===== config.mk =====
export PLATFORM = ihp-sg13g2
export DESIGN_NAME = mux4_rr_arbiter_flat
export DESIGN_NICKNAME = d
export VERILOG_FILES = /design/src/rtl/mux_arb_pkg.sv /design/src/rtl/mux4_rr_arbiter_if.sv /design/src/rtl/rr_pick4.sv /design/src/rtl/mux4_rr_arbiter.sv /design/src/flat_wrapper.sv
export SDC_FILE = /design/constraint.sdc
export NUM_CORES = 1
export LEC_CHECK = 0
export ABC_AREA = 1
export BUFFER_PORTS_ARGS = -buffer_cell sg13g2_buf_2
export CAP_MARGIN = 20
export CELL_PAD_IN_SITES_DETAIL_PLACEMENT = 1
export CELL_PAD_IN_SITES_GLOBAL_PLACEMENT = 1
export CORE_ASPECT_RATIO = 0.8
export CORE_UTILIZATION = 45
export DETAILED_ROUTE_END_ITERATION = 10
export PLACE_DENSITY_LB_ADDON = 0.1
export SLEW_MARGIN = 20
export SYNTH_ARGS = -nofsm -noshare
export SYNTH_HDL_FRONTEND = slang
export SYNTH_HIERARCHICAL = 1
export SYNTH_SLANG_ARGS = --single-unit
export TNS_END_PERCENT = 5

===== constraint.sdc =====
create_clock -name clk -period 1.8 [get_ports clk]
set_input_delay 0 -clock clk [delete_from_list [all_inputs] [get_ports clk]]
set_output_delay 0 -clock clk [all_outputs]
set_load 0.02 [all_outputs]

===== src/rtl/mux_arb_pkg.sv =====
// Shared types and constants for the 4:1 mux round-robin arbiter.
// Latency: none (declarations only).
// Backpressure: none (declarations only).
package mux_arb_pkg;

   localparam int NUM_REQ = 4;
   localparam int SEL_W   = 2;
   localparam int HOLD_W  = 8;

   typedef enum logic [1:0] {
      IDLE  = 2'd0,
      GRANT = 2'd1,
      TURN  = 2'd2
   } arb_state_t;

endpackage


===== src/rtl/mux4_rr_arbiter_if.sv =====
// Request/grant bundle between four mux masters and the arbiter.
// Latency: wires only; grant-side signals are flop outputs of the arbiter.
// Backpressure: requests are levels, held until granted and served.
// Ports: ARB_req (master->arbiter), ARB_gnt/ARB_sel/ARB_valid/ARB_preempt (arbiter->master).
interface mux4_rr_arbiter_if;
   import mux_arb_pkg::*;

   logic [NUM_REQ-1:0] ARB_req;
   logic [NUM_REQ-1:0] ARB_gnt;
   logic [SEL_W-1:0]   ARB_sel;
   logic               ARB_valid;
   logic               ARB_preempt;

   // Requesting side.
   modport master (
      output ARB_req,
      input  ARB_gnt, ARB_sel, ARB_valid, ARB_preempt
   );

   // Arbiter side.
   modport slave (
      input  ARB_req,
      output ARB_gnt, ARB_sel, ARB_valid, ARB_preempt
   );

endinterface


===== src/rtl/rr_pick4.sv =====
// Combinational round-robin picker: first set request searching ptr, ptr+1, ptr+2, ptr+3 (mod 4).
// Latency: combinational, zero cycles.
// Backpressure: none; result is valid whenever found is high.
// Ports: req/ptr in; found, idx (binary winner) and onehot (winner mask) out.
module rr_pick4
   import mux_arb_pkg::*;
(
   input  logic [NUM_REQ-1:0] req,
   input  logic [SEL_W-1:0]   ptr,
   output logic               found,
   output logic [SEL_W-1:0]   idx,
   output logic [NUM_REQ-1:0] onehot
);

   logic [SEL_W-1:0] cand;

   always_comb begin
      found  = 1'b0;
      idx    = ptr;
      onehot = '0;
      cand   = ptr;
      for (int i = 0; i < NUM_REQ; i++) begin
         // Index wraps naturally in SEL_W bits.
         cand = ptr + SEL_W'(i);
         if (!found && req[cand]) begin
            found = 1'b1;
            idx   = cand;
         end
      end
      if (found) begin
         onehot = NUM_REQ'(1) << idx;
      end
   end

endmodule


===== src/rtl/mux4_rr_arbiter.sv =====
// Round-robin arbiter/sequencer driving the select of a shared 4:1 mux, with hold-limit preemption.
// Latency: grant registered one edge after request seen in IDLE/TURN; one dead cycle between owners.
// Backpressure: requests are levels; a non-owner simply waits, owner loses grant on release or hold limit.
// Ports: clk, rst_n (async active-low); arb slave modport carries ARB_req in and ARB_gnt/sel/valid/preempt out.
module mux4_rr_arbiter
   import mux_arb_pkg::*;
#(
   parameter int unsigned MAX_HOLD = 15
)
(
   input  logic              clk,
   input  logic              rst_n,
   mux4_rr_arbiter_if.slave  arb
);

   // Compare value for the hold counter; only meaningful when MAX_HOLD != 0.
   localparam int unsigned      HOLD_M1  = (MAX_HOLD == 0) ? 0 : MAX_HOLD - 1;
   localparam logic [HOLD_W-1:0] HOLD_LIM = HOLD_W'(HOLD_M1);

   arb_state_t          state;
   logic [SEL_W-1:0]    ptr;
   logic [HOLD_W-1:0]   cnt;

   logic [NUM_REQ-1:0]  gnt_q;
   logic [SEL_W-1:0]    sel_q;
   logic                valid_q;
   logic                preempt_q;

   logic                pick_found;
   logic [SEL_W-1:0]    pick_idx;
   logic [NUM_REQ-1:0]  pick_onehot;

   logic                owner_req;
   logic                release_now;
   logic                preempt_now;

   rr_pick4 u_pick (
      .req    (arb.ARB_req),
      .ptr    (ptr),
      .found  (pick_found),
      .idx    (pick_idx),
      .onehot (pick_onehot)
   );

   // sel_q always names the current owner while in GRANT.
   assign owner_req   = arb.ARB_req[sel_q];
   assign release_now = !owner_req;
   // Release wins over preempt: preempt only counts while the owner still requests.
   assign preempt_now = (MAX_HOLD != 0) && (cnt == HOLD_LIM) && owner_req;

   always_ff @(posedge clk or negedge rst_n) begin
      if (!rst_n) begin
         state     <= IDLE;
         ptr       <= '0;
         cnt       <= '0;
         gnt_q     <= '0;
         sel_q     <= '0;
         valid_q   <= 1'b0;
         preempt_q <= 1'b0;
      end else begin
         preempt_q <= 1'b0;
         case (state)
            IDLE, TURN: begin
               if (pick_found) begin
                  gnt_q   <= pick_onehot;
                  sel_q   <= pick_idx;
                  valid_q <= 1'b1;
                  cnt     <= '0;
                  state   <= GRANT;
               end else begin
                  state   <= IDLE;
               end
            end
            GRANT: begin
               if (release_now || preempt_now) begin
                  gnt_q     <= '0;
                  valid_q   <= 1'b0;
                  preempt_q <= preempt_now;
                  ptr       <= sel_q + 1'b1;
                  state     <= TURN;
               end else if (cnt != '1) begin
                  cnt <= cnt + 1'b1;
               end
            end
            default: begin
               state   <= IDLE;
               gnt_q   <= '0;
               valid_q <= 1'b0;
            end
         endcase
      end
   end

   assign arb.ARB_gnt     = gnt_q;
   assign arb.ARB_sel     = sel_q;
   assign arb.ARB_valid   = valid_q;
   assign arb.ARB_preempt = preempt_q;

endmodule


===== src/flat_wrapper.sv =====
// flat-port wrapper written by rule: the top's interface ports become plain ports
module mux4_rr_arbiter_flat import mux_arb_pkg::*;
#(
   parameter int unsigned MAX_HOLD = 15
)
  (clk, rst_n, arb_ARB_req, arb_ARB_gnt, arb_ARB_sel, arb_ARB_valid, arb_ARB_preempt);
  mux4_rr_arbiter_if arb_i ();
  input  logic clk;
  input  logic rst_n;
  input wire logic [$bits(arb_i.ARB_req)-1:0] arb_ARB_req;
  output wire logic [$bits(arb_i.ARB_gnt)-1:0] arb_ARB_gnt;
  output wire logic [$bits(arb_i.ARB_sel)-1:0] arb_ARB_sel;
  output wire logic [$bits(arb_i.ARB_valid)-1:0] arb_ARB_valid;
  output wire logic [$bits(arb_i.ARB_preempt)-1:0] arb_ARB_preempt;
  assign arb_i.ARB_req = arb_ARB_req;
  assign arb_ARB_gnt = arb_i.ARB_gnt;
  assign arb_ARB_sel = arb_i.ARB_sel;
  assign arb_ARB_valid = arb_i.ARB_valid;
  assign arb_ARB_preempt = arb_i.ARB_preempt;
  mux4_rr_arbiter #(.MAX_HOLD(MAX_HOLD)) u_core (.clk(clk), .rst_n(rst_n), .arb(arb_i));
endmodule

# [After elaboration in Yosys (flattened, before gate mapping)]
# Cells that the tools add are included.
[op_classes] n_addsub=5 magnitude_cmp=5 eq_ne=8 shifts=1 muxes=32 n_reduce_logical=16
[ops] op="8-bit two-way mux" n=3
[ops] op="8-bit one-hot mux with 2 select lines" n=1
[ops] op="2-bit by 3-bit less-than comparator with 1-bit output (second input constant)" n=5
[ops] op="1-bit two-way mux" n=14
[ops] op="1-bit binary-select mux with 2-bit select" n=5
[ops] op="8-bit by 1-bit adder with 8-bit output (second input constant)" n=1
[ops] op="8-bit by 4-bit == test with 1-bit output (second input constant)" n=1
[ops] op="2-bit two-way mux" n=4
[ops] op="4-bit two-way mux" n=2
[ops] op="8-bit inequality test (second input constant)" n=1
[ops] op="4-bit one-hot mux with 2 select lines" n=1
[ops] op="2-bit by 1-bit inequality test with 1-bit output (second input constant)" n=3
[ops] op="2-bit AND reduction" n=3
[ops] op="2-bit by 1-bit adder with 2-bit output (second input constant)" n=2
[ops] op="2-bit adder (second input constant)" n=2
[ops] op="1-bit logical AND" n=4
[ops] op="1-bit logical NOT" n=4
[ops] op="2-bit one-hot mux with 2 select lines" n=1
[ops] op="4-bit AND reduction" n=1
[ops] op="1-bit by 2-bit left shift with 4-bit output (first input constant)" n=1
[ops] op="2-bit by 1-bit == test with 1-bit output (second input constant)" n=1
[ops] op="2-bit == test (second input constant)" n=1
[ops] op="2-bit logical NOT" n=1
[ops] op="2-bit inequality test (second input constant)" n=1
[ops] op="other kinds (4)" n=4
[totals] regBits=20 output_inout_bits=8 word_cells=74

# [Longest topological paths before layout]
# Gate-level depths: netlist of the first run.
[depth] word_depth=15 mapped_depth=15 depth_no_buf=14

# [Cells and area by module]
# Netlist of the first run, hierarchy kept.
[modules_own_cells] module="mux4_rr_arbiter" instances=1 cells_per_inst=128 area_each_um2=1841.6
[modules_own_cells] module="rr_pick4" instances=1 cells_per_inst=68 area_each_um2=569.7

# [Least setup slack after synthesis of the first run]
# Ideal clock, no wire load.
[synth_path] path_kind="register to register" start="reg u_core.ptr[0]" end="reg u_core.cnt[0]" setup_time_ns=0.118 arrival_time_ns=1.272 required_time_ns=1.682 setup_slack_ns=0.410 path_stages_with_launch=16 n_path_buf=1 period_less_slack_ns=1.390 cell_sequence="dfrbpq_1 > inv_1 > nand2_1 > nand2_1 > nand2_1 > nand2_1 > nor3_1 > nand2b_1 > inv_1 > nor2_2 > inv_2 > nand3_1 > buf_4 > nand2_2 > nand2_1 > nand2_1"
[synth_between] elab_chain_cells=14 word_cells_on_any_way=23 cone_classes="add/sub (3); eq/ne (1); mux (12); reduce/logical (7)"
[synth_lines] element="start, declared" line="mux4_rr_arbiter.sv:21" rtl="logic [SEL_W-1:0] ptr;"
[synth_lines] element="start signal, assigned" line="mux4_rr_arbiter.sv:79" rtl="ptr <= sel_q + 1'b1;"
[synth_lines] element="branches (longest 11 deep; another with 2-bit by 1-bit adder with 2-bit output)"
[synth_lines] element="1-bit two-way mux *" line="rr_pick4.sv:25" rtl="if (!found && req[cand]) begin"
[synth_lines] element="via u_core.pick_found" line="mux4_rr_arbiter.sv:29" rtl="logic pick_found;"
[synth_lines] element="2-bit by 1-bit inequality test with 1-bit output (no line) *"
[synth_lines] element="4-bit AND reduction (no line) *"
[synth_lines] element="end signal, assigned" line="mux4_rr_arbiter.sv:82" rtl="cnt <= cnt + 1'b1;"
[synth_lines] element="end, declared" line="mux4_rr_arbiter.sv:22" rtl="logic [HOLD_W-1:0] cnt;"
# Mark *: on every way through the listed nets, which the timed path passes. The select of a mux whose other input is x is not followed.
# A chain may end at the register's enable or synchronous reset.

# [Final worst setup path of the first run]
[layout_path] start="reg u_core.ptr[0]" end="reg u_core.cnt[4]"
# Same word-level chain as after synthesis.

==> results of run 1 <==
cell usage after synthesis (3+ instances only):
cell type        number
sg13g2_nand2_2        6
sg13g2_inv_1         23
sg13g2_nor2_1        17
sg13g2_nor2_2         3
sg13g2_nand3_1       21
sg13g2_nand2b_1       3
sg13g2_nor2b_1        5
sg13g2_o21ai_1       12
sg13g2_nand2_1       70
sg13g2_dfrbpq_1      20
sg13g2_nor3_1         7
area by class of cell:
cell class | instances | area [um2]
Fill cell | 393 | 2290
Multi-Input combinational cell | 149 | 1240
Sequential cell | 20 | 983
Timing Repair Buffer | 22 | 185
Inverter | 24 | 134
Clock buffer | 5 | 72.6
critical path: stages, from the launching register on:
cell and delay [ns]:
sg13g2_dfrbpq_2 0.22, sg13g2_buf_2 0.12, sg13g2_xnor2_1 0.15, sg13g2_nand2_1 0.07, sg13g2_nand2_2 0.09, sg13g2_nor3_2 0.10, sg13g2_nand2b_1 0.11, sg13g2_inv_1 0.07
sg13g2_nor2_2 0.07, sg13g2_inv_2 0.08, sg13g2_nand3_1 0.17, sg13g2_buf_1 0.16, sg13g2_nand3_1 0.06, sg13g2_nand2_1 0.06
what timing repair did:
action,in CTS,in global routing
setup buffers,0,3
gates resized for setup,0,5
endpoints found under the hold margin,0,0
setup endpoints to repair,0,8
flip-flops by register name (all words and copies together), names as in the netlist:
signal                  count
u_core/arb.ARB_preempt      1
u_core/state                2
u_core/arb.ARB_valid        1
u_core/ptr                  2
u_core/arb.ARB_sel          2
u_core/cnt                  8
u_core/arb.ARB_gnt          4
cells by family after synthesis:
logic type / Yosys count
AND/OR/NAND/NOR: 134
buffers and inverters: 27
flip-flops: 20
AO/OA/AOI/OAI: 12
XOR/XNOR: 3
worst min-delay path by stage:
stage | startpoint | to | slack [ns] | cells after the start
finish | rst_n | u_core/cnt[7]$_DFFE_PN0P_ | 0.03 | 1
detailed placement | rst_n | u_core/cnt[7]$_DFFE_PN0P_ | 0.23 | 1
CTS | rst_n | u_core/cnt[7]$_DFFE_PN0P_ | 0.03 | 1
global route | rst_n | u_core/cnt[7]$_DFFE_PN0P_ | 0.03 | 1
floorplan | rst_n | u_core/arb.ARB_gnt[0]$_DFFE_PN0P_ | 0.1 | 0
global placement | rst_n | u_core/cnt[7]$_DFFE_PN0P_ | 0.22 | 1
layout by cell type (no fill, tap or decap):
cell type	instances
sg13g2_buf_1	8
sg13g2_buf_2	14
sg13g2_buf_4	5
sg13g2_dfrbpq_1	18
sg13g2_dfrbpq_2	2
sg13g2_inv_1	22
sg13g2_inv_2	2
sg13g2_nand2_1	70
sg13g2_nand2_2	6
sg13g2_nand2b_1	3
sg13g2_nand3_1	21
sg13g2_nand4_1	2
sg13g2_nor2_1	17
sg13g2_nor2_2	3
sg13g2_nor2b_1	5
sg13g2_nor3_1	6
sg13g2_nor3_2	1
sg13g2_o21ai_1	12
sg13g2_xnor2_1	2
sg13g2_xor2_1	1
power by group:
group	switching [mW]	total, mW	internal [mW]
Clock	0.0979	0.200	0.102
Combinational	0.676	1.02	0.345
Sequential	0.0769	0.863	0.786
Total	0.851	2.08	1.23
routing by layer:
metal	up-vias	share of wire (%)	GRT usage, %
Metal2	584	51	15.0
Metal5	-	0	0
Metal4	0	1.9	0
Metal1	678	-	-
Metal3	22	47	10.1
per-stage QoR:
| step | power (mW) | setup slack (ns) | instance area, um2 |
|---|---|---|---|
| CTS | 2.05 | 0.0155 | 2580 |
| global placement | 1.79 | 0.153 | 2500 |
| floorplan | 1.63 | 0.410 | 2410 |
| finish | 2.08 | 0.163 | 2610 |
| global route | 2.24 | -0.0242 | 2610 |
| detailed placement | 1.85 | 0.0356 | 2500 |
==> results.yml, run 1 <==
detailed_routing:
  wl_per_cell_um: 22.2
  drtIter0Drc: 80
  detail_route.vias_per_cell: 5.84
  drt_drc_violations_left: 0
  dr_total_vias: 1284
  dr_wl_metal4_um: 92
  antenna_viol_nets_final: 0
  route.layer.metal2.wl_um: 2480
  detailedRoute.firstPassIterationCount: 4
  finalWirelength_um: 4880
  metal3WireLength_um: 2310
cells_and_area:
  fin_nets: 228
  finalNonFillerCells: 220
  drive_gt1_share_pct: 15.0
  antenna_cells: 0
  final_util_pct: 53.3
  area_delta_synth_final_pct: 8.35
logic_synthesis:
  synthSimpleGateAreaFrac_pct: 44.7
  synthesized_area_per_cell_um2: 12.3
  synth.area.mux_share_pct: 0
  yosysWarningCount: 5
  syn_inst: 196
  synthesis.nets: 202
  synth_comb_area_leader: "simple AND/OR/NAND/NOR gates"
  yosys.area_share.xor_xnor_pct: 1.81
  yosysSeqAreaShare_pct: 40.6
  synth.lib_cells_used.distinct: 18
  synth.top_cells.by_area: "sg13g2_dfrbpq_1 41%, sg13g2_nand2_1 21%, sg13g2_nand3_1 7.9%, sg13g2_inv_1 5.2%, sg13g2_nor2_1 5.1%"
  synth.ff_latch_count: 20
  dominantRegCellSynth: "sg13g2_dfrbpq_1"
  synthDominantAreaCellType: "sg13g2_dfrbpq_1"
  post_synth_instance_area_um2: 2410
  synth-compound-area-share_pct: 4.51
  top_cell_type_s_share_of_synthesized_area_pct: 40.6
clocking:
  root_buffer: "sg13g2_buf_4"
  clock_tree.buffer_depth: 2
  cts_inserted_buffers: 5
  cts_num_sinks: 20
  clk_latency_ns: 0.19
  cts_tree: "built"
  clk_pin_slew_worst_paths_ns: 0.04
  cts_max_level: 2
  cts_hold_buffers: 0
setup_path:
  worstSetupStartpoint: "u_core/ptr[0]$_DFFE_PN0P_"
  worst_ep_arrival_time_ns: 1.71
  cp_max_fo: 7
  r2r-start: "u_core/ptr[0]$_DFFE_PN0P_"
  setup.worst_path.start_class: "flop"
  critPathCaptureType: "flop"
  crit_path_end: "u_core/cnt[4]$_DFFE_PN0P_"
  worst-setup-path-type: "reg -> reg"
  cp_data_required_time_ns: 1.87
  r2r.worst_path.cells: 13
  r2r_end: "u_core/cnt[4]$_DFFE_PN0P_"
  setup.reg_to_reg.worst_slack_ns: 0.16
sta:
  timing.final.setup_violations: 0
  skew_ns: 0.00564
  drv_fanout: 0
  layout_worst_path_cycle_share_pct: 90.9
  worst_slew_margin_rel_pct: 89.8
  fmax_ghz: 0.611
  max_slew.worst_pin.slew_ns: 0.256
  setup-tns-final_ns: 0
  finalWorstPathRequiredPeriod_ns: 1.64
  drv_slew: 0
  hold_slack_ns: 0.0303
  hold_viol_final: 0
min_path:
  hold_path_class: "in -> async"
die:
  core-area_um2: 4910
  design.portCount: 14
  initial_core_util_pct: 49.1
  num_rows: 16
  die-height_um: 100
  tap_cells: 0
  die_area_um2: 11700
  chipWidth_um: 117
place:
  place_hpwl_um: 3890
  routability_driven_placement_congestion_ratio: 0.498
  io_buffers: 13
  dpl.cell_count: 212
status:
  run_status: "completed"
power:
  pwr_density_cell_nw_per_um2: 798
  leakagePower_nw: 125
  maximum_resistive_drop_on_vdd_uv: 21900
run:
  max_cap_violations: 0
global_route:
  grt_antenna_before_repair: 0
  number_of_global_route_vias_before_repair: 1332
  grt.overflow.total: 0
  global_route_wire_length_before_repair_um: 7880
  globalRouteTotalUtil_pct: 6.10
  pin_count_of_the_biggest_net_entering_global_routing: 9
Power figures use the tool's default switching activity.
==> inputs of run 2 (changes only) <==
--- a/config.mk
+++ b/config.mk
@@ -12,6 +12,7 @@
 export CELL_PAD_IN_SITES_GLOBAL_PLACEMENT = 1
 export CORE_ASPECT_RATIO = 0.8
 export CORE_UTILIZATION = 45
+export CTS_BUF_LIST = sg13g2_buf_16
 export DETAILED_ROUTE_END_ITERATION = 10
 export PLACE_DENSITY_LB_ADDON = 0.1
 export SLEW_MARGIN = 20
==> run 2 against run 1 <==
Power rose by 17%. Non-clock buffer count unchanged. Flip-flop and latch count is the same. Critical endpoint unchanged. Sequential share of layout area is 2.2 points lower. Highest routed layer is now Metal5. Via count grew 1.6%. Clock power rose to 2.7 times the previous value. Global-route usage is 0.19 points higher. Routed wire length up 4.4%.
==> results.yml, run 2 (synthesis results as in run 1) <==
status:
  run_status: "completed"
sta:
  max_slew.worst_pin.slew_ns: 0.252
  final.setup.worst_slack_ns: 0.181
  drv_slew: 0
  setup-tns-final_ns: 0
  timing.final.setup_violations: 0
  fmax_ghz: 0.618
  worst_slew_margin_rel_pct: 90.0
  hold_viol_final: 0
  finalWorstPathRequiredPeriod_ns: 1.62
  skew_ns: 0.000983
  layout_worst_path_cycle_share_pct: 89.9
  drv_fanout: 0
detailed_routing:
  drt_drc_violations_left: 0
  detailedRoute.firstPassIterationCount: 4
  dr_total_vias: 1304
  wl_per_cell_um: 23.2
  drtIter0Drc: 60
  antenna_viol_nets_final: 0
  finalWirelength_um: 5100
  detail_route.vias_per_cell: 5.93
global_route:
  number_of_global_route_vias_before_repair: 1345
  globalRouteTotalUtil_pct: 6.28
  grt_antenna_before_repair: 0
  grt.overflow.total: 0
  global_route_wire_length_before_repair_um: 8090
  pin_count_of_the_biggest_net_entering_global_routing: 9
setup_path:
  path_delay_family: "simple AND/OR/NAND/NOR gates"
  crit_buf_inv: 4
  max_stage_delay_ns: 0.21
  cp_max_fo: 7
  worst-setup-path-type: "reg -> reg"
  setup.worst_path.start_class: "flop"
  cp_data_required_time_ns: 1.81
  critPathSlowestCell: "sg13g2_dfrbpq_2"
  worst_ep_arrival_time_ns: 1.63
  critPathCaptureType: "flop"
  worstPathCellList: "buf_2 > xnor2_1 > nand2_1 > nand2_2 > nor3_2 > nand2b_1 > inv_1 > nor2_2 > inv_2 > nand3_1 > buf_1 > nand3_1 > nand2_1"
place:
  place_hpwl_um: 3890
  detailed_place.area_um2: 2500
  preCtsSetupSlack_ns: 0.0356
  io_buffers: 13
  routability_driven_placement_congestion_ratio: 0.498
power:
  maximum_resistive_drop_on_vdd_uv: 24000
  pwr_density_cell_nw_per_um2: 883
  leakagePower_nw: 122
die:
  chipWidth_um: 117
  initial_core_util_pct: 49.1
  die-height_um: 100
  core-area_um2: 4910
  design.portCount: 14
  num_rows: 16
  die_area_um2: 11700
  tap_cells: 0
cells_and_area:
  antenna_cells: 0
  largest-register: "u_core/cnt"
  area_delta_synth_final_pct: 14.7
  final_cell_mix: "70 x sg13g2_nand2_1, 21 x sg13g2_inv_1, 21 x sg13g2_nand3_1"
  largest_reg_flops: 8
  drive_gt1_share_pct: 15.0
  most_frequent_standard_cell_in_the_layout_excluding_fill_and_tap_cells: "sg13g2_nand2_1"
  fin_nets: 228
  final_cell_area_um2: 2770
clocking:
  cts_tree: "built"
  root_buffer: "sg13g2_buf_16"
  cts_num_sinks: 20
  clk_latency_ns: 0.13
  cts_inserted_buffers: 5
  cts_max_level: 2
  clk_pin_slew_worst_paths_ns: 0.02
  clock_tree.buffer_depth: 2
run:
  max_cap_violations: 0
min_path:
  hold_path_class: "in -> async"
## run 2: final cells by class
| cell class | count | area, um2 |
|---|---|---|
| fillers | 383 | 2140 |
| clock buffers | 5 | 227 |
| repair buffers | 22 | 185 |
| multi-input cells | 149 | 1240 |
| flip-flops and latches | 20 | 982 |
| inverters | 24 | 136 |
## run 2: power breakdown
group / internal [mW] / switching [mW] / total (mW)
Clock: 0.404 / 0.139 / 0.542
Combinational: 0.345 / 0.689 / 1.03
Sequential: 0.787 / 0.0799 / 0.867
## run 2: repair_timing
action	CTS	global route
setup endpoints to repair	0	8
setup buffers	0	3
hold buffers	0	0
gates resized for setup	0	5
## run 2: path summary, 6_finish.rpt
path | start | to | slack (ns) | cells after the start
max | u_core/ptr[0]$_DFFE_PN0P_ | u_core/cnt[4]$_DFFE_PN0P_ | 0.18 | 13
min | rst_n | u_core/cnt[7]$_DFFE_PN0P_ | 0.09 | 1
max reg2reg | u_core/ptr[0]$_DFFE_PN0P_ | u_core/cnt[4]$_DFFE_PN0P_ | 0.18 | 13
min reg2reg | u_core/arb.ARB_gnt[3]$_DFFE_PN0P_ | u_core/arb.ARB_gnt[3]$_DFFE_PN0P_ | 0.29 | 2
max in group asynchronous | rst_n | u_core/cnt[5]$_DFFE_PN0P_ | 1.40 | 2
min in group clk | arb_ARB_req[0] | u_core/arb.ARB_preempt$_DFF_PN0_ | 0.25 | 7
## run 2: worst register-to-register path, stage by stage, from the launching register on
cell and delay [ns]:
sg13g2_dfrbpq_2 0.21, sg13g2_buf_2 0.12, sg13g2_xnor2_1 0.15, sg13g2_nand2_1 0.07, sg13g2_nand2_2 0.09, sg13g2_nor3_2 0.10, sg13g2_nand2b_1 0.10, sg13g2_inv_1 0.07
sg13g2_nor2_2 0.07, sg13g2_inv_2 0.08, sg13g2_nand3_1 0.17, sg13g2_buf_1 0.16, sg13g2_nand3_1 0.06, sg13g2_nand2_1 0.06
## run 2: through the flow
stage	total power, mW	utilization (%)	instances	hold slack, ns
after global placement	1.79	51.0	212	0.222
after global routing	2.61	56.4	220	0.0924
final	2.44	56.4	220	0.0916
after floorplan	1.63	-	196	0.0970
after detailed placement	1.85	51.0	212	0.226
after CTS	2.41	55.7	217	0.0900
## run 2: layer usage
metal | track usage (%) | part of all wire [%] | up-vias | wire length [um]
Metal5 | 0 | 0.16 | - | 8
Metal4 | 0 | 2.1 | 2 | 109
Metal3 | 10.2 | 45 | 25 | 2310
Metal2 | 15.9 | 52 | 596 | 2670
Metal1 | - | - | 681 | -
==> inputs of run 3 (changes only) <==
--- a/config.mk
+++ b/config.mk
@@ -10,7 +10,6 @@
 export CAP_MARGIN = 20
 export CELL_PAD_IN_SITES_DETAIL_PLACEMENT = 1
 export CELL_PAD_IN_SITES_GLOBAL_PLACEMENT = 1
-export CORE_ASPECT_RATIO = 0.8
 export CORE_UTILIZATION = 45
 export CTS_BUF_LIST = sg13g2_buf_16
 export DETAILED_ROUTE_END_ITERATION = 10
==> constraint.sdc (replaced) <==
create_clock -name clk -period 1.7 [get_ports clk]
set_input_delay 0 -clock clk [delete_from_list [all_inputs] [get_ports clk]]
set_output_delay 0 -clock clk [all_outputs]
set_load 0.02 [all_outputs]
==> run 3 against run 2 <==
Combinational power increased by 8%. Highest routed layer is now Metal4. Worst hold slack improved by 0.037 ns. Critical endpoint is now u_core/cnt[1]$_DFFE_PN0P_. Routed wire length decreased by 6.2%.
==> results.yml, run 3 (synthesis results as in run 1) <==
clocking:
  clk_pin_slew_worst_paths_ns: 0.02
  root_buffer: "sg13g2_buf_16"
  cts_num_sinks: 20
  cts_tree: "built"
  clk_latency_ns: 0.13
  cts_inserted_buffers: 5
  clock_tree.buffer_depth: 2
  cts_max_level: 2
sta:
  worst_slew_margin_rel_pct: 90.2
  skew_ns: 0.000919
  layout_worst_path_cycle_share_pct: 90.6
  final.setup.worst_slack_ns: 0.160
  max_slew.worst_pin.slew_ns: 0.244
  drv_slew: 0
  fmax_ghz: 0.649
  drv_fanout: 0
  timing.final.setup_violations: 0
  hold_viol_final: 0
  finalWorstPathRequiredPeriod_ns: 1.54
cells_and_area:
  final_cell_area_um2: 2800
  fin_nets: 230
  n_fill_cell: 373
  most_frequent_standard_cell_in_the_layout_excluding_fill_and_tap_cells: "sg13g2_nand2_1"
  finalNonFillerCells: 222
  largest_reg_flops: 8
  largest-register: "u_core/cnt"
  antenna_cells: 0
  sequential_cell_area_um2: 983
  area_delta_synth_final_pct: 16.2
  drive_gt1_share_pct: 15.8
  final_cell_mix: "69 x sg13g2_nand2_1, 22 x sg13g2_inv_1, 21 x sg13g2_nand3_1"
  multiInputGateArea_um2: 1240
power:
  pwr_density_cell_nw_per_um2: 931
  maximum_resistive_drop_on_vdd_uv: 7380
  leakagePower_nw: 122
place:
  dpl.cell_count: 212
  io_buffers: 13
  detailed_place.area_um2: 2510
  place_hpwl_um: 3590
  preCtsSetupSlack_ns: 0.0437
  routability_driven_placement_congestion_ratio: 0.448
detailed_routing:
  drt_drc_violations_left: 0
  detailedRoute.firstPassIterationCount: 4
  dr_total_vias: 1298
  wl_per_cell_um: 21.5
  detail_route.vias_per_cell: 5.85
  drtIter0Drc: 82
  antenna_viol_nets_final: 0
  finalWirelength_um: 4780
die:
  design.portCount: 14
  initial_core_util_pct: 48.9
  die_area_um2: 11700
  chipWidth_um: 108
  num_rows: 18
  core-area_um2: 4930
  die-height_um: 108
  tap_cells: 0
setup_path:
  worst_ep_arrival_time_ns: 1.55
  critPathCaptureType: "flop"
  cp_data_required_time_ns: 1.71
  worst-setup-path-type: "reg -> reg"
  setup.worst_path.start_class: "flop"
  cp_max_fo: 8
run:
  max_cap_violations: 0
status:
  run_status: "completed"
min_path:
  hold_path_class: "in -> async"
global_route:
  global_route_wire_length_before_repair_um: 7770
  number_of_global_route_vias_before_repair: 1295
  grt_antenna_before_repair: 0
  pin_count_of_the_biggest_net_entering_global_routing: 9
  grt.overflow.total: 0
  globalRouteTotalUtil_pct: 5.85
==> run 3: cell types whose count changed in the layout (fill, tap and decap cells not counted) <==
cell             before  now
sg13g2_buf_1          8    9
sg13g2_buf_8          0    1
sg13g2_dfrbpq_1      19   18
sg13g2_dfrbpq_2       1    2
sg13g2_inv_1         21   22
sg13g2_inv_2          3    2
sg13g2_nand2_1       70   69
sg13g2_nand2_2        6    7
==> run 3: worst max-delay path, cell delays in order, from the launching register on <==
cell and delay (ns):
sg13g2_dfrbpq_2 0.20, sg13g2_buf_8 0.09, sg13g2_xnor2_1 0.13, sg13g2_buf_1 0.10
sg13g2_o21ai_1 0.14, sg13g2_nand2b_1 0.13, sg13g2_inv_1 0.06, sg13g2_nor2_2 0.11
sg13g2_inv_2 0.09, sg13g2_nand3_1 0.07, sg13g2_buf_2 0.13, sg13g2_nand3_1 0.10
sg13g2_nand2_1 0.05
==> run 3: cell type report <==
cell class              count  share of cell area, %
repair buffers             24                   7.71
multi-input cells         149                   44.3
inverters                  24                   4.79
flip-flops and latches     20                   35.1
clock buffers               5                   8.10
==> run 3: what timing repair did <==
| action | in CTS | in global routing |
|---|---|---|
| setup buffers | 0 | 5 |
| gates resized for setup | 0 | 8 |
| hold buffers | 0 | 0 |
| setup endpoints to repair | 0 | 11 |
==> run 3: where the power goes <==
part	total, mW	internal, mW	switching [mW]
combinational	1.11	0.399	0.714
clock	0.578	0.427	0.151
sequential	0.916	0.836	0.0804
total	2.61	1.66	0.945
==> run 3: metrics by stage <==
stage	power, mW	utilization, %	setup TNS, ns	hold slack, ns
after global routing	2.82	56.8	-0.0315	0.134
after detailed placement	1.93	50.8	0	0.260
after global placement	1.90	50.8	0	0.244
after floorplan	1.72	-	0	0.0970
final	2.61	56.8	0	0.128
after CTS	2.52	55.4	0	0.123
==> run 3: final timing paths <==
path                       slack, ns                               from  cells after the start                           endpoint
max in group asynchronous       1.06                              rst_n                      3          u_core/ptr[0]$_DFFE_PN0P_
max                             0.16          u_core/ptr[0]$_DFFE_PN0P_                     12          u_core/cnt[1]$_DFFE_PN0P_
min                             0.13                              rst_n                      1          u_core/cnt[4]$_DFFE_PN0P_
min reg2reg                     0.29  u_core/arb.ARB_gnt[1]$_DFFE_PN0P_                      2  u_core/arb.ARB_gnt[1]$_DFFE_PN0P_
min in group clk                0.21                     arb_ARB_req[3]                      7   u_core/arb.ARB_preempt$_DFF_PN0_
max reg2reg                     0.16          u_core/ptr[0]$_DFFE_PN0P_                     12          u_core/cnt[1]$_DFFE_PN0P_
==> run 3: metal layers <==
| layer | wire length [um] | track usage [%] | vias to the layer above |
|---|---|---|---|
| Metal1 | - | - | 683 |
| Metal2 | 3040 | 17.5 | 586 |
| Metal3 | 1640 | 7.28 | 29 |
| Metal4 | 112 | 0 | 0 |
| Metal5 | 0 | 0 | - |
